===== src/rtl/cue_ball_motion_if.sv =====
// Shot-velocity input and ball-position output bundle for the cue-ball motion stage.
// master: direction-line stage / frame timing / drawers; slave: the motion block.
// Pure wiring, no storage.
interface cue_ball_motion_if;
  logic               startOfFrame;
  logic signed [10:0] newVelocityX;
  logic signed [10:0] newVelocityY;
  logic               velocityWriteEnable;
  logic signed [10:0] topLeftX;
  logic signed [10:0] topLeftY;
  logic               ballMoving;
  logic               lineEnable;
  logic               shotDone;

  modport master (
    output startOfFrame, newVelocityX, newVelocityY, velocityWriteEnable,
    input  topLeftX, topLeftY, ballMoving, lineEnable, shotDone
  );

  modport slave (
    input  startOfFrame, newVelocityX, newVelocityY, velocityWriteEnable,
    output topLeftX, topLeftY, ballMoving, lineEnable, shotDone
  );
endinterface


===== src/rtl/cue_ball_motion.sv =====
// Fixed-point cue-ball integrator: wall bounces per axis, friction every FRICTION_PERIOD frames.
// Shot accepted one clk after the write; position updates one clk after each startOfFrame.
// No backpressure: writes are ignored while moving, startOfFrame is ignored while idle.
module cue_ball_motion #(
  parameter int FRAC_BITS       = 6,
  parameter int VELOCITY_LIMIT  = 200,
  parameter int INITIAL_X       = 300,
  parameter int INITIAL_Y       = 200,
  parameter int LEFT_BOUND      = 40,
  parameter int RIGHT_BOUND     = 580,
  parameter int TOP_BOUND       = 40,
  parameter int BOTTOM_BOUND    = 420,
  parameter int FRICTION_PERIOD = 4,
  parameter int FRICTION_STEP   = 1
) (
  input logic            clk,
  input logic            resetN,
  cue_ball_motion_if.slave bus
);

  localparam int POS_W = 18;
  localparam int VEL_W = 11;
  localparam int CNT_W = (FRICTION_PERIOD > 1) ? $clog2(FRICTION_PERIOD) : 1;

  typedef enum logic {
    IDLE   = 1'b0,
    MOVING = 1'b1
  } state_t;

  typedef struct packed {
    logic signed [POS_W-1:0] pos;
    logic signed [VEL_W-1:0] vel;
  } axis_t;

  localparam logic signed [VEL_W-1:0] VEL_LIM    = VEL_W'(VELOCITY_LIMIT);
  localparam logic signed [VEL_W-1:0] FRIC       = VEL_W'(FRICTION_STEP);
  localparam logic signed [POS_W-1:0] INIT_X_FIX = POS_W'(INITIAL_X << FRAC_BITS);
  localparam logic signed [POS_W-1:0] INIT_Y_FIX = POS_W'(INITIAL_Y << FRAC_BITS);
  localparam logic signed [POS_W-1:0] LEFT_I     = POS_W'(LEFT_BOUND);
  localparam logic signed [POS_W-1:0] RIGHT_I    = POS_W'(RIGHT_BOUND);
  localparam logic signed [POS_W-1:0] TOP_I      = POS_W'(TOP_BOUND);
  localparam logic signed [POS_W-1:0] BOTTOM_I   = POS_W'(BOTTOM_BOUND);
  localparam logic [CNT_W-1:0]        CNT_LAST   = CNT_W'(FRICTION_PERIOD - 1);

  state_t                  state;
  logic signed [POS_W-1:0] pos_x, pos_y;
  logic signed [VEL_W-1:0] vel_x, vel_y;
  logic [CNT_W-1:0]        frame_cnt;

  axis_t                   bx, by;
  logic signed [VEL_W-1:0] clamp_x, clamp_y;
  logic signed [VEL_W-1:0] fric_x, fric_y;
  logic                    fric_event;
  logic                    shot_nonzero;

  function automatic logic signed [VEL_W-1:0] clamp_vel(input logic signed [VEL_W-1:0] v);
    logic signed [VEL_W-1:0] r;
    r = v;
    if (v > VEL_LIM)
      r = VEL_LIM;
    else if (v < -VEL_LIM)
      r = -VEL_LIM;
    return r;
  endfunction

  function automatic logic signed [VEL_W-1:0] abs_vel(input logic signed [VEL_W-1:0] v);
    return v[VEL_W-1] ? -v : v;
  endfunction

  // Magnitude shrinks toward zero and never crosses sign.
  function automatic logic signed [VEL_W-1:0] apply_friction(input logic signed [VEL_W-1:0] v);
    logic signed [VEL_W-1:0] r;
    if (abs_vel(v) <= FRIC)
      r = '0;
    else if (v[VEL_W-1])
      r = v + FRIC;
    else
      r = v - FRIC;
    return r;
  endfunction

  // Move one frame, then pin to the wall and point the velocity back inside on a hit.
  function automatic axis_t bounce(input logic signed [POS_W-1:0] pos,
                                   input logic signed [VEL_W-1:0] vel,
                                   input logic signed [POS_W-1:0] lo,
                                   input logic signed [POS_W-1:0] hi);
    logic signed [POS_W-1:0] nxt;
    logic signed [POS_W-1:0] nxt_int;
    axis_t                   r;
    nxt     = pos + $signed({{(POS_W-VEL_W){vel[VEL_W-1]}}, vel});
    nxt_int = nxt >>> FRAC_BITS;
    r.pos   = nxt;
    r.vel   = vel;
    if (nxt_int < lo) begin
      r.pos = lo <<< FRAC_BITS;
      r.vel = abs_vel(vel);
    end else if (nxt_int > hi) begin
      r.pos = hi <<< FRAC_BITS;
      r.vel = -abs_vel(vel);
    end
    return r;
  endfunction

  // Next-frame candidates: clamped shot, bounced position, friction-adjusted velocity.
  always_comb begin
    clamp_x      = clamp_vel(bus.newVelocityX);
    clamp_y      = clamp_vel(bus.newVelocityY);
    shot_nonzero = (clamp_x != '0) || (clamp_y != '0);
    bx           = bounce(pos_x, vel_x, LEFT_I, RIGHT_I);
    by           = bounce(pos_y, vel_y, TOP_I, BOTTOM_I);
    fric_event   = (frame_cnt == CNT_LAST);
    fric_x       = fric_event ? apply_friction(bx.vel) : bx.vel;
    fric_y       = fric_event ? apply_friction(by.vel) : by.vel;
  end

  // Shot FSM with registered position, velocity and status outputs.
  always_ff @(posedge clk or negedge resetN) begin
    if (!resetN) begin
      state          <= IDLE;
      pos_x          <= INIT_X_FIX;
      pos_y          <= INIT_Y_FIX;
      vel_x          <= '0;
      vel_y          <= '0;
      frame_cnt      <= '0;
      bus.topLeftX   <= VEL_W'(INITIAL_X);
      bus.topLeftY   <= VEL_W'(INITIAL_Y);
      bus.ballMoving <= 1'b0;
      bus.lineEnable <= 1'b1;
      bus.shotDone   <= 1'b0;
    end else begin
      bus.shotDone <= 1'b0;
      case (state)
        IDLE: begin
          if (bus.velocityWriteEnable && shot_nonzero) begin
            vel_x          <= clamp_x;
            vel_y          <= clamp_y;
            frame_cnt      <= '0;
            state          <= MOVING;
            bus.ballMoving <= 1'b1;
            bus.lineEnable <= 1'b0;
          end
        end
        MOVING: begin
          if (bus.startOfFrame) begin
            pos_x        <= bx.pos;
            pos_y        <= by.pos;
            bus.topLeftX <= bx.pos[FRAC_BITS +: VEL_W];
            bus.topLeftY <= by.pos[FRAC_BITS +: VEL_W];
            vel_x        <= fric_x;
            vel_y        <= fric_y;
            frame_cnt    <= fric_event ? '0 : frame_cnt + CNT_W'(1);
            if (fric_x == '0 && fric_y == '0) begin
              state          <= IDLE;
              bus.ballMoving <= 1'b0;
              bus.lineEnable <= 1'b1;
              bus.shotDone   <= 1'b1;
            end
          end
        end
        default: begin
          state          <= IDLE;
          bus.ballMoving <= 1'b0;
          bus.lineEnable <= 1'b1;
        end
      endcase
    end
  end

endmodule


===== src/flat_wrapper.sv =====
// flat-port wrapper written by rule: the top's interface ports become plain ports
module cue_ball_motion_flat 
#(
  parameter int FRAC_BITS       = 6,
  parameter int VELOCITY_LIMIT  = 200,
  parameter int INITIAL_X       = 300,
  parameter int INITIAL_Y       = 200,
  parameter int LEFT_BOUND      = 40,
  parameter int RIGHT_BOUND     = 580,
  parameter int TOP_BOUND       = 40,
  parameter int BOTTOM_BOUND    = 420,
  parameter int FRICTION_PERIOD = 4,
  parameter int FRICTION_STEP   = 1
)
  (clk, resetN, bus_startOfFrame, bus_newVelocityX, bus_newVelocityY, bus_velocityWriteEnable, bus_topLeftX, bus_topLeftY, bus_ballMoving, bus_lineEnable, bus_shotDone);
  cue_ball_motion_if bus_i ();
  input logic clk;
  input logic resetN;
  input wire logic [$bits(bus_i.startOfFrame)-1:0] bus_startOfFrame;
  input wire logic [$bits(bus_i.newVelocityX)-1:0] bus_newVelocityX;
  input wire logic [$bits(bus_i.newVelocityY)-1:0] bus_newVelocityY;
  input wire logic [$bits(bus_i.velocityWriteEnable)-1:0] bus_velocityWriteEnable;
  output wire logic [$bits(bus_i.topLeftX)-1:0] bus_topLeftX;
  output wire logic [$bits(bus_i.topLeftY)-1:0] bus_topLeftY;
  output wire logic [$bits(bus_i.ballMoving)-1:0] bus_ballMoving;
  output wire logic [$bits(bus_i.lineEnable)-1:0] bus_lineEnable;
  output wire logic [$bits(bus_i.shotDone)-1:0] bus_shotDone;
  assign bus_i.startOfFrame = bus_startOfFrame;
  assign bus_i.newVelocityX = bus_newVelocityX;
  assign bus_i.newVelocityY = bus_newVelocityY;
  assign bus_i.velocityWriteEnable = bus_velocityWriteEnable;
  assign bus_topLeftX = bus_i.topLeftX;
  assign bus_topLeftY = bus_i.topLeftY;
  assign bus_ballMoving = bus_i.ballMoving;
  assign bus_lineEnable = bus_i.lineEnable;
  assign bus_shotDone = bus_i.shotDone;
  cue_ball_motion #(.FRAC_BITS(FRAC_BITS), .VELOCITY_LIMIT(VELOCITY_LIMIT), .INITIAL_X(INITIAL_X), .INITIAL_Y(INITIAL_Y), .LEFT_BOUND(LEFT_BOUND), .RIGHT_BOUND(RIGHT_BOUND), .TOP_BOUND(TOP_BOUND), .BOTTOM_BOUND(BOTTOM_BOUND), .FRICTION_PERIOD(FRICTION_PERIOD), .FRICTION_STEP(FRICTION_STEP)) u_core (.clk(clk), .resetN(resetN), .bus(bus_i));
endmodule

===== config.mk =====
export PLATFORM = asap7
export DESIGN_NAME = cue_ball_motion_flat
export DESIGN_NICKNAME = d
export VERILOG_FILES = /design/src/rtl/cue_ball_motion_if.sv /design/src/rtl/cue_ball_motion.sv /design/src/flat_wrapper.sv
export SDC_FILE = /design/constraint.sdc
export NUM_CORES = 1
export LEC_CHECK = 0
export BUFFER_PORTS_ARGS = -buffer_cell BUFx4_ASAP7_75t_R
export CORE_UTILIZATION = 40
export CORNER = BC
export CTS_BUF_LIST = BUFx8_ASAP7_75t_R
export DETAILED_ROUTE_END_ITERATION = 8
export PLACE_DENSITY = 0.6
export SETUP_SLACK_MARGIN = 20.0
export SLEW_MARGIN = 20
export SYNTH_ARGS = -nofsm -noshare
export SYNTH_HDL_FRONTEND = slang
export SYNTH_SLANG_ARGS = --single-unit
export TNS_END_PERCENT = 10

===== constraint.sdc =====
# times in ps, capacitances in fF
create_clock -name clk -period 500 [get_ports clk]
set_input_delay 100 -clock clk [delete_from_list [all_inputs] [get_ports clk]]
set_output_delay 100 -clock clk [all_outputs]
set_load 5 [all_outputs]

Word-level counts from Yosys, hierarchy flattened
Index checks and enable logic that the tools add are counted.
- flip-flop bits (word level): 86
- output and inout bits: 25
- word-level logic and storage cells: 92
- $add $sub $neg: 13
- $lt $le $gt $ge: 10
- equal/unequal tests: 4
- mux-type cells: 43
- bitwise operators: 1
- reductions and logical operators: 10
- operators with widths (kind ; number):
    $mux 11 ; 18
    $mux 29 ; 4
    $neg 11->11 ; 6
    $pmux 11 s2 ; 2
    $add 18x11->18 ; 2
    $lt 12x7->1 const B ; 2
    $add 11x2->11 const B ; 2
    $gt 11x9->1 const B ; 2
    $le 11x2->1 const B ; 2
    $logic_not 11->1 ; 2
    $lt 11x9->1 const B ; 2
    $reduce_bool 11->1 ; 2
    $sub 11x2->11 const B ; 2
    $gt 12x10->1 const B ; 1
    $gt 12x11->1 const B ; 1
    $mux 1 ; 12
    $mux 2 ; 3
    $pmux 1 s2 ; 3
    $ne 2x2->1 const B ; 2
    $pmux 2 s2 ; 1
    $reduce_and 2->1 ; 2
    $reduce_and 3->1 ; 1
    $add 2x1->2 const B ; 1
    $eq 2x2->1 const B ; 1
    other kinds (4) ; 5

Longest topological paths before layout
Gate-level depths: netlist of the first run.
- depth in word-level cells: 15
- gate-level depth with buffers: 21
- gate-level depth less buffers: 17

Worst setup path before layout of the first run
OpenSTA, ideal clock, no wires.
- kind: flip-flop to flip-flop
- start point: register u_core.vel_y[0]
- end point: register u_core.bus.lineEnable (netlist name)
- library setup time: 14.7 ps
- data arrival time: 519.9 ps
- data required time: 485.3 ps
- slack: -34.6 ps
- cell stages (with the launch flop): 21
- buffers on the path: 3
- period minus slack after synthesis: 534.6 ps
- path through: DFFASRHQNx1 > BUFx2 > NOR2x1 > FAx1 > MAJx2 > MAJx2 > OA221x2 > OA221x2 > AND2x2 > OR5x1 > AO31x2 > BUFx3 > AND2x2 > OR5x1 > BUFx3 > OR5x1 > OA211x2 > OR4x1 > AOI211x1 > AND5x2 > AO22x2
- word-level cells in the longest chain between the ends: 14
- ends and longest elaborated chain (element ; RTL line ; RTL):
    from (decl) ; cue_ball_motion.sv:47 ; logic signed [VEL_W-1:0] vel_x, vel_y;
    from (signal assigned) ; cue_ball_motion.sv:136 ; vel_y <= clamp_y;
    from (signal assigned) ; cue_ball_motion.sv:150 ; vel_y <= fric_y;
    $neg 11->11 ; cue_ball_motion.sv:67 ; return v[VEL_W-1] ? -v : v;
    $mux 11 ; cue_ball_motion.sv:67 ;
    $neg 11->11 ; cue_ball_motion.sv:99 ; r.vel = -abs_vel(vel);
    $mux 29 ; cue_ball_motion.sv:97 ; end else if (nxt_int > hi) begin
    $mux 29 (*) ; cue_ball_motion.sv:94 ; if (nxt_int < lo) begin
    $neg 11->11 ; cue_ball_motion.sv:67 ;
    $mux 11 ; cue_ball_motion.sv:67 ;
    $le 11x2->1 ; cue_ball_motion.sv:73 ; if (abs_vel(v) <= FRIC)
    $mux 11 ; cue_ball_motion.sv:73 ;
    $mux 11 (*) ; cue_ball_motion.sv:113 ; fric_y = fric_event ? apply_friction(by.vel) : by.vel;
    $logic_not 11->1 (*) ; cue_ball_motion.sv:152 ; if (fric_x == '0 && fric_y == '0) begin
    $logic_and 1x1->1 (*) ; cue_ball_motion.sv:152 ;
    $ne 2x2->1 (no line) (*) ; -- ;
    $reduce_and 3->1 (no line) (*) ; -- ;
Mark *: on every way between the ends. The rest lies on a longest branch, timed or not.
A chain may end at the register's enable or synchronous reset.

Worst setup path after layout of the first run
- start point: register u_core.pos_y[0]
- end point: register u_core.bus.lineEnable (netlist name)
- word-level cells in the longest chain between the ends: 13
- ends and longest elaborated chain (element ; RTL line ; RTL):
    from (decl) ; cue_ball_motion.sv:46 ; logic signed [POS_W-1:0] pos_x, pos_y;
    from (signal assigned) ; cue_ball_motion.sv:146 ; pos_y <= by.pos;
    $add 18x11->18 (*) ; cue_ball_motion.sv:90 ; nxt = pos + $signed({{(POS_W-VEL_W){vel[VEL_W-1]}}, vel});
    $gt 12x10->1 ; cue_ball_motion.sv:97 ;
    $mux 29 ; cue_ball_motion.sv:97 ;
    $mux 29 (*) ; cue_ball_motion.sv:94 ;
    $neg 11->11 ; cue_ball_motion.sv:67 ;
    $mux 11 ; cue_ball_motion.sv:67 ;
    $le 11x2->1 ; cue_ball_motion.sv:73 ;
    $mux 11 ; cue_ball_motion.sv:73 ;
    $mux 11 (*) ; cue_ball_motion.sv:113 ;
    $logic_not 11->1 (*) ; cue_ball_motion.sv:152 ;
    $logic_and 1x1->1 (*) ; cue_ball_motion.sv:152 ;
    $ne 2x2->1 (no line) (*) ; -- ;
    $reduce_and 3->1 (no line) (*) ; -- ;
Marks and branches as above.

==> flow_summary_export.csv, run 1 <==
group,metric,value,unit
sta,worst_clock_skew,2.71,ps
placed_design,postPlaceCellArea,161,µm²
run,cap_violations,0,
route,vias,12600,
floorplanning,die_x,21.0,µm
status,status,"finished, violations left",
floorplanning,dieArea,442,µm²
cts,path_clk_slew,12,ps
cts,cts_tree,"done",
logic_synthesis,synth-async-reset-ratio,100,%
route,wl_m3,1810,µm
cts,htree_levels,3,
sta,setup_violations,4,
grt,grt_pass1_vias,10900,
critical_path,end_kind,"register",
cts,clock_sinks,59,
layout,antenna_cells,0,
sta,setup_slack,-7.88,ps
grt,grt_pass1_wl,5760,µm
sta,slew_viol_final,0,
logic_synthesis,synth_compound_area_share,34.3,%
cts,ctsLongestPathBuffers,2,
layout,final_cell_area,166,µm²
logic_synthesis,yosys_warnings,1,
critical_path,path_max_fanout,7,
floorplanning,coreArea,358,µm²
sta,finalSetupTns,-24.0,ps
logic_synthesis,synth_top_area_share,15.5,%
sta,hold-worst-slack,43.1,ps
route,drt-vias-per-instance,8.30,
sta,tightest_slew,158,ps
sta,finalHoldViolCount,0,
layout,drive_above_1_share,43.3,%
logic_synthesis,synth_area_leaders,"DFFASRHQNx1 15%, XNOR2x2 5.9%, BUFx2 5.4%",
status,failed_checks,"setup timing",
logic_synthesis,ys.flop_type,"DFFASRHQNx1",
sta,maxSlewHeadroom,50.6,%
route,dr.pass1.iters,4,
logic_synthesis,synth_most_common_cell,"BUFx2",
floorplanning,die_h,21.0,µm
route,wl_per_cell,2.47,µm
route,ant_nets,0,
cts,cts-hold-fix-buffers,0,
logic_synthesis,synth.avg_cell_area,0.120,µm²
logic_synthesis,synth-simple-area-share,31.3,%
critical_path,critPathKind,"reg -> reg",
logic_synthesis,yosysSeqAreaShare,15.5,%
placed_design,dpl.hpwl,2900,µm
logic_synthesis,syn_area,145,µm²
route,drt_iter0_drc,277,
layout,fin_nets,1404,
sta,rsz0062_at_grt,"true",
cts,root_buffer,"BUFx8",
logic_synthesis,synth_cell_types,49,
logic_synthesis,synthAdderAreaFrac,0.827,%
sta,fin_crit,508,ps
logic_synthesis,syn_inst,1207,
grt,overflow,0,
route,m4WireLength,348,µm
grt,grt_start_max_net_pins,60,
route,wl_m2,1570,µm
critical_path,crit_path_start_kind,"register",
grt,grt_usage,10.2,%
floorplanning,initial_utilization,40.4,%
logic_synthesis,ys_ff_latch,59,
layout,syn_to_final_growth,14.9,%
placed_design,port_buffers,47,
cts,clk_latency,42,ps
route,drc_errors,0,
logic_synthesis,synth_common_cells,"107 x BUFx2, 79 x AO21x1, 79 x INVx1",
critical_path,arrival,537,ps
logic_synthesis,synthXorXnorAreaFrac,8.90,%
floorplanning,rows,70,
worst_hold_path,min_path_type,"reg -> reg",
cts,cts_made_buffers,9,
logic_synthesis,yosys.area.top_type,"DFFASRHQNx1",
sta,min_period_over_period,102,%
logic_synthesis,synth_comb_area_leader,"compound AO/OA/AOI/OAI gates",
placed_design,place.gp.congestion,0.587,
route,wirelength,3760,µm
critical_path,required,529,ps
placed_design,place_ws,-7.04,ps
sta,clock.fmax,1.97,GHz
floorplanning,ios,51,
-- worst paths after layout --
path / from / end / slack (ps) / depth (start not counted)
worst min register to register: u_core.bus.ballMoving / u_core.bus.ballMoving / 43 / 1
worst max register to register: u_core.pos_y[0] / u_core.bus.lineEnable / -8 / 19
worst min-delay path: u_core.bus.ballMoving / u_core.bus.ballMoving / 43 / 1
min in group asynchronous: resetN / u_core.pos_y[8] / 72 / 1
max in group asynchronous: resetN / u_core.bus.lineEnable / 349 / 1
worst max-delay path: u_core.pos_y[0] / u_core.bus.lineEnable / -8 / 19
-- through the flow --
step | util [%] | instances
after CTS | 46.1 | 1514
after floorplan | - | 1267
after detailed placement | 44.9 | 1480
final | 46.4 | 1521
after global placement | 44.9 | 1480
after global routing | 46.4 | 1521
-- layer usage --
layer,vias to the layer above,GRT usage (%),part of all wire [%]
M5,0,1.23,0.85
M3,753,19.9,48
M7,-,0,0
M6,0,0,0
M2,7070,26.5,42
M1,4751,-,-
M4,50,1.64,9.3
-- cell usage in the layout, fill, tap and decap left out, drive strengths merged, types with 10 or more instances in the layout --
| master | count |
|---|---|
| AND4 | 45 |
| OA21 | 60 |
| AO21 | 79 |
| AO31 | 13 |
| XOR2 | 25 |
| XNOR2 | 55 |
| OAI21 | 14 |
| AO32 | 10 |
| AND5 | 18 |
| TIEHI | 59 |
| OA22 | 18 |
| NOR2 | 29 |
| NOR3 | 15 |
| DFFASRHQN | 59 |
| AND2 | 76 |
| OR2 | 31 |
| AOI21 | 24 |
| AO221 | 17 |
| OR4 | 36 |
| OR3 | 57 |
| INV | 86 |
| AOI211 | 16 |
| AOI22 | 17 |
| NAND2 | 76 |
| AND3 | 61 |
| OR5 | 19 |
| OA211 | 46 |
| BUF | 231 |
| OAI22 | 24 |
| AOI221 | 16 |
-- final cells by class --
class,count,area [µm²]
fill,1879,192
timing repair buffer,222,21.3
sequential,59,22.4
multi-input combinational,943,110
inverter,79,3.47
tie,62,2.71
tap,140,4.08
clock inverter,7,0.627
clock buffer,9,1.57
-- state kept, by name (all words and copies together) (netlist names) --
| signal | cells |
|---|---|
| u_core.frame_cnt | 2 |
| u_core.bus.lineEnable | 1 |
| u_core.pos_y | 15 |
| u_core.bus.shotDone | 1 |
| u_core.bus.ballMoving | 1 |
| u_core.vel_x | 11 |
| u_core.state | 1 |
| u_core.vel_y | 11 |
| u_core.pos_x | 16 |
-- cell families (layout without fill, tap and decap cells) --
logic type / Yosys count / count (layout)
simple gates: 471 / 471
compound gates: 383 / 384
buf+inv: 204 / 317
xor+xnor: 80 / 80
flops: 59 / 59
fa+ha+maj: 8 / 8
other cells: 2 / 62
-- critical path, stage by stage (launching register included) --
cell	delay, ps
DFFASRHQNx1	49
NOR2x2	12
FAx1	19
MAJx2	24
MAJx2	20
OA221x2	33
OA221x2	34
BUFx3	17
AO211x2	16
OA31x2	23
AO31x2	23
BUFx6f	16
AO221x1	26
OA21x2	19
OR5x1	39
OA211x2	27
OR4x1	26
AOI211x1	13
AND5x2	32
AO22x2	19
-- what timing repair did --
item | 4_1_cts | 5_1_grt
gates cloned | 1 | 0
setup buffers | 17 | 7
hold endpoints to repair | 0 | 0
gates resized for setup | 6 | 8
pin swaps | 33 | 26
endpoints found under the setup margin | 9 | 15
Power of run 1 is not shown: default switching activity piles up to over one toggle a cycle in this logic, so the estimate is an artifact.
==> run 2, diff against run 1 <==
PLACE_DENSITY = 0.58   (was 0.6)
clock period = 610 ps   (was 500 ps; I/O delays follow)
==> flow_summary_export.csv, run 2 (same netlist as run 1, synthesis figures left out) <==
group,metric,value,unit
route,ant_nets,0,
critical_path,required,637,ps
layout,largest_reg_flops,16,
route,drc_errors,0,
critical_path,cp_cell_sequence,"INVx1 -> FAx1 -> MAJx2 -> MAJx2 -> OA221x2 -> OA221x2 -> NAND2x1 -> AND3x1 -> AO32x1 -> BUFx3 -> AOI221x1 -> AOI21x1 -> OA21x2 -> XNOR2x2 -> AOI22x1 -> AND5x1 -> AND5x1 -> AO22x2",
sta,finalHoldViolCount,0,
worst_hold_path,min_path_cells,1,
sta,slew_viol_final,0,
sta,finalSetupTns,0,ps
grt,grt_usage,10.3,%
critical_path,r2r-end,"u_core.bus.lineEnable",
layout,syn_to_final_growth,4.95,%
route,dr.pass1.iters,4,
sta,clock.fmax,1.76,GHz
cts,root_buffer,"BUFx8",
status,status,"finished clean",
grt,overflow,0,
placed_design,place.gp.congestion,0.590,
layout,antenna_cells,0,
sta,setup_violations,0,
cts,path_clk_slew,11,ps
sta,rsz0062_at_grt,"false",
run,cap_violations,0,
layout,layout_common_cells,"79 x INVx1, 79 x AO21x1, 76 x AND2x2, 76 x NAND2x1, 61 x AND3x1",
layout,fin_nets,1262,
layout,drive_above_1_share,36.0,%
sta,maxSlewHeadroom,53.6,%
sta,worst_clock_skew,2.95,ps
cts,htree_levels,3,
route,drt_iter0_drc,338,
floorplanning,rows,70,
route,drt-vias-per-instance,8.80,
cts,cts_resized,0,
cts,cts_made_buffers,9,
cts,clock_sinks,59,
cts,cts_setup_buffers,0,
critical_path,worstReg2RegStart,"u_core.vel_y[1]",
grt,grt_pass1_vias,10400,
critical_path,rrSetupSlack,42,ps
critical_path,path_max_fanout,12,
grt,grt_pass1_wl,5770,µm
worst_hold_path,holdPathEnd,"u_core.pos_y[1]",
floorplanning,coreArea,358,µm²
floorplanning,dieArea,442,µm²
cts,cts_tree,"done",
floorplanning,die_x,21.0,µm
floorplanning,ios,51,
layout,top_register,"u_core.pos_x",
route,vias,12100,
floorplanning,initial_utilization,40.4,%
grt,grt_start_max_net_pins,60,
worst_hold_path,min-delay-start,"u_core.pos_y[1]",
critical_path,reg2reg_depth,18,
route,wirelength,3790,µm
critical_path,end_kind,"register",
route,wl_per_cell,2.75,µm
floorplanning,die_h,21.0,µm
cts,cts-hold-fix-buffers,0,
layout,fillers,1875,
worst_hold_path,min_path_type,"reg -> reg",
critical_path,crit_path_max_incr_delay,50,ps
critical_path,arrival,595,ps
cts,clk_latency,41,ps
sta,fin_crit,568,ps
critical_path,critPathKind,"reg -> reg",
critical_path,crit_path_start_kind,"register",
sta,tightest_slew,149,ps
cts,ctsLongestPathBuffers,2,
placed_design,dpl.hpwl,2900,µm
layout,reg_top3,"u_core.pos_x: 16 flops, u_core.pos_y: 15 flops",
sta,min_period_over_period,93.1,%
critical_path,cp_slowest_cell,"DFFASRHQNx1",
placed_design,port_buffers,47,
[run 2: cell types whose count changed in the layout (fill, tap and decap cells not counted), sizes merged]
cell and change:
BUF -139, AO31 -1, INV -2
[run 2: worst max-delay path by stage]
stage / startpoint / endpoint / depth (start not counted)
after detailed placement: u_core.vel_y[1] / u_core.bus.lineEnable / 18
after global routing: u_core.vel_y[1] / u_core.bus.lineEnable / 18
after global placement: u_core.vel_y[1] / u_core.bus.lineEnable / 18
final: u_core.vel_y[1] / u_core.bus.lineEnable / 18
after floorplan: u_core.vel_y[0] / u_core.bus.lineEnable / 20
after CTS: u_core.vel_y[1] / u_core.bus.lineEnable / 18
[run 2: area by class of cell]
class	count	area, µm²	area share, %
Timing Repair Buffer	81	7.77	5.12
Clock buffer	11	1.92	1.27
Inverter	79	3.46	2.28
Clock inverter	5	0.423	0.279
Multi-Input combinational cell	942	109	71.8
Tie cell	62	2.71	1.79
Tap cell	140	4.08	2.69
Sequential cell	59	22.4	14.7
[run 2: worst max-delay path, delay by kind of cell (launching register included)]
family	cells	cell delay, ps
simple gates	4	104
buf+inv	2	50
fa+ha+maj	3	74
xor+xnor	1	25
compound gates	8	241
flops	1	50
[run 2: routing by layer]
metal	wire (µm)	track usage (%)	vias up
M7	0	0	-
M1	-	-	4466
M5	70	1.66	0
M2	1530	25.8	6798
M4	350	2.09	60
M3	1830	20.3	809
M6	0	0	0
[run 2: per-stage QoR]
stage	hold slack [ps]	util, %	instance area (µm²)	setup WS (ps)	instances
6_report	44.2	42.4	152	41.9	1379
3_3_place_gp	43.9	41.7	149	55.8	1363
3_5_place_dp	43.5	41.7	149	49.9	1363
4_1_cts	44.1	42.4	152	44.9	1379
2_1_floorplan	39.3	-	147	75.4	1267
5_1_grt	45.5	42.4	152	23.4	1379
Power of run 2 is left out for the same reason.
==> run 3, diff against run 2 <==
CORE_ASPECT_RATIO = 1.75   (was unset)
==> flow_summary_export.csv, run 3 (same netlist as run 1, synthesis figures left out) <==
group,metric,value,unit
cts,ctsLongestPathBuffers,2,
grt,grt_pass1_vias,10600,
critical_path,path_max_fanout,37,
floorplanning,ios,51,
route,drt-vias-per-instance,8.46,
run,cap_violations,0,
floorplanning,die_h,27.2,µm
layout,layout_common_cells,"79 x INVx1, 79 x AO21x1, 76 x AND2x2, 76 x NAND2x1, 61 x AND3x1",
sta,maxSlewHeadroom,42.4,%
cts,cts_made_buffers,9,
worst_hold_path,holdPathEnd,"u_core.pos_x[1]",
grt,grt_start_max_net_pins,60,
layout,antenna_cells,0,
placed_design,place.gp.congestion,0.590,
sta,finalHoldViolCount,0,
route,vias,12000,
worst_hold_path,min_path_type,"reg -> reg",
floorplanning,coreArea,355,µm²
route,dr.pass1.iters,4,
critical_path,worstReg2RegStart,"u_core.pos_y[1]",
worst_hold_path,min_path_cells,1,
cts,cts_tree,"done",
critical_path,required,638,ps
grt,overflow,0,
route,wirelength,4220,µm
critical_path,reg2reg_depth,18,
route,wl_m3,2580,µm
floorplanning,dieArea,445,µm²
critical_path,rrSetupSlack,43,ps
floorplanning,die_x,16.4,µm
floorplanning,initial_utilization,40.7,%
critical_path,r2r-end,"u_core.bus.lineEnable",
cts,clock_sinks,59,
floorplanning,rows,92,
critical_path,crit_path_start_kind,"register",
sta,worst_clock_skew,2.57,ps
layout,fillers,1932,
cts,cts-hold-fix-buffers,0,
grt,grt_pass1_wl,6120,µm
route,drc_errors,0,
sta,clock.fmax,1.76,GHz
critical_path,critPathKind,"reg -> reg",
layout,multi_input_area,109,µm²
route,wl_m2,1250,µm
layout,reg_top3,"u_core.pos_x: 16 flops, u_core.pos_y: 15 flops",
critical_path,arrival,595,ps
cts,cts_setup_buffers,0,
layout,largest_reg_flops,16,
placed_design,dpl.hpwl,3400,µm
route,wl_per_cell,2.97,µm
grt,grt_usage,11.2,%
sta,min_period_over_period,92.9,%
layout,top_register,"u_core.pos_x",
cts,root_buffer,"BUFx8",
layout,drive_above_1_share,35.9,%
layout,regArea,22.4,µm²
sta,tightest_slew,184,ps
cts,path_clk_slew,12,ps
layout,fin_nets,1261,
route,m4WireLength,259,µm
route,drt_iter0_drc,304,
sta,slew_viol_final,0,
cts,htree_levels,3,
cts,clk_latency,43,ps
route,ant_nets,0,
sta,setup_violations,0,
status,status,"finished clean",
sta,finalSetupTns,0,ps
cts,cts_resized,0,
worst_hold_path,min-delay-start,"u_core.pos_x[1]",
layout,syn_to_final_growth,5.74,%
sta,rsz0062_at_grt,"false",
placed_design,port_buffers,47,
critical_path,end_kind,"register",
sta,fin_crit,567,ps
route,top_layer,"M5",
[run 3: cell count changes in the layout (fill, tap and decap cells not counted)]
cell / previous run / this run
INVx2: 0 / 1
BUFx6f: 0 / 1
BUFx3: 34 / 32
BUFx8: 11 / 10
[run 3: final cells by class]
| class | count | area share, % |
|---|---|---|
| flip-flops and latches | 59 | 14.6 |
| multi-input cells | 942 | 71.3 |
| well taps | 184 | 3.51 |
| tie cells | 62 | 1.77 |
| clock inverters | 6 | 0.315 |
| inverters | 79 | 2.26 |
| repair buffers | 80 | 5.06 |
| clock buffers | 10 | 1.14 |
[run 3: per-layer routing]
layer / track usage [%] / vias up
M1: - / 4464
M2: 19.3 / 6900
M3: 29.0 / 592
M4: 1.70 / 75
M5: 2.77 / 0
M6: 0 / 0
M7: 0 / -
[run 3: worst max-delay path: stages (launching register included)]
cell and delay, ps:
DFFASRHQNx1 50, INVx1 17, FAx1 24, MAJx2 25, MAJx2 24, OA221x2 35, AND3x1 17, OR4x1 36
AND3x1 16, AO32x1 24, BUFx6f 22, AND2x2 27, OR5x1 50, OR5x1 44, OA211x2 27, OR4x1 27
AOI211x1 12, AND5x2 35, AO22x2 20
[run 3: through the flow]
stage / cell area [µm²] / cells / setup WS, ps / hold slack, ps / util, %
floorplan: 147 / 1267 / 75.4 / 39.3 / -
global placement: 151 / 1406 / 61.5 / 42.8 / 42.4
detailed placement: 151 / 1406 / 58.9 / 43.3 / 42.4
CTS: 153 / 1422 / 55.1 / 43.4 / 43.0
global route: 153 / 1422 / 37.1 / 45.3 / 43.0
finish: 153 / 1422 / 43.1 / 43.6 / 43.0
[run 3: how the worst max path moves through the flow]
stage,cells after the start,startpoint,slack (ps),endpoint
2_1_floorplan,20,u_core.vel_y[0],75,u_core.bus.lineEnable
3_3_place_gp,17,u_core.pos_y[1],61,u_core.bus.lineEnable
3_5_place_dp,16,u_core.vel_x[10],59,u_core.bus.lineEnable
4_1_cts,17,u_core.pos_y[1],55,u_core.bus.lineEnable
5_1_grt,17,u_core.pos_y[0],37,u_core.bus.lineEnable
6_report,18,u_core.pos_y[1],43,u_core.bus.lineEnable
Power of run 3 is left out for the same reason.
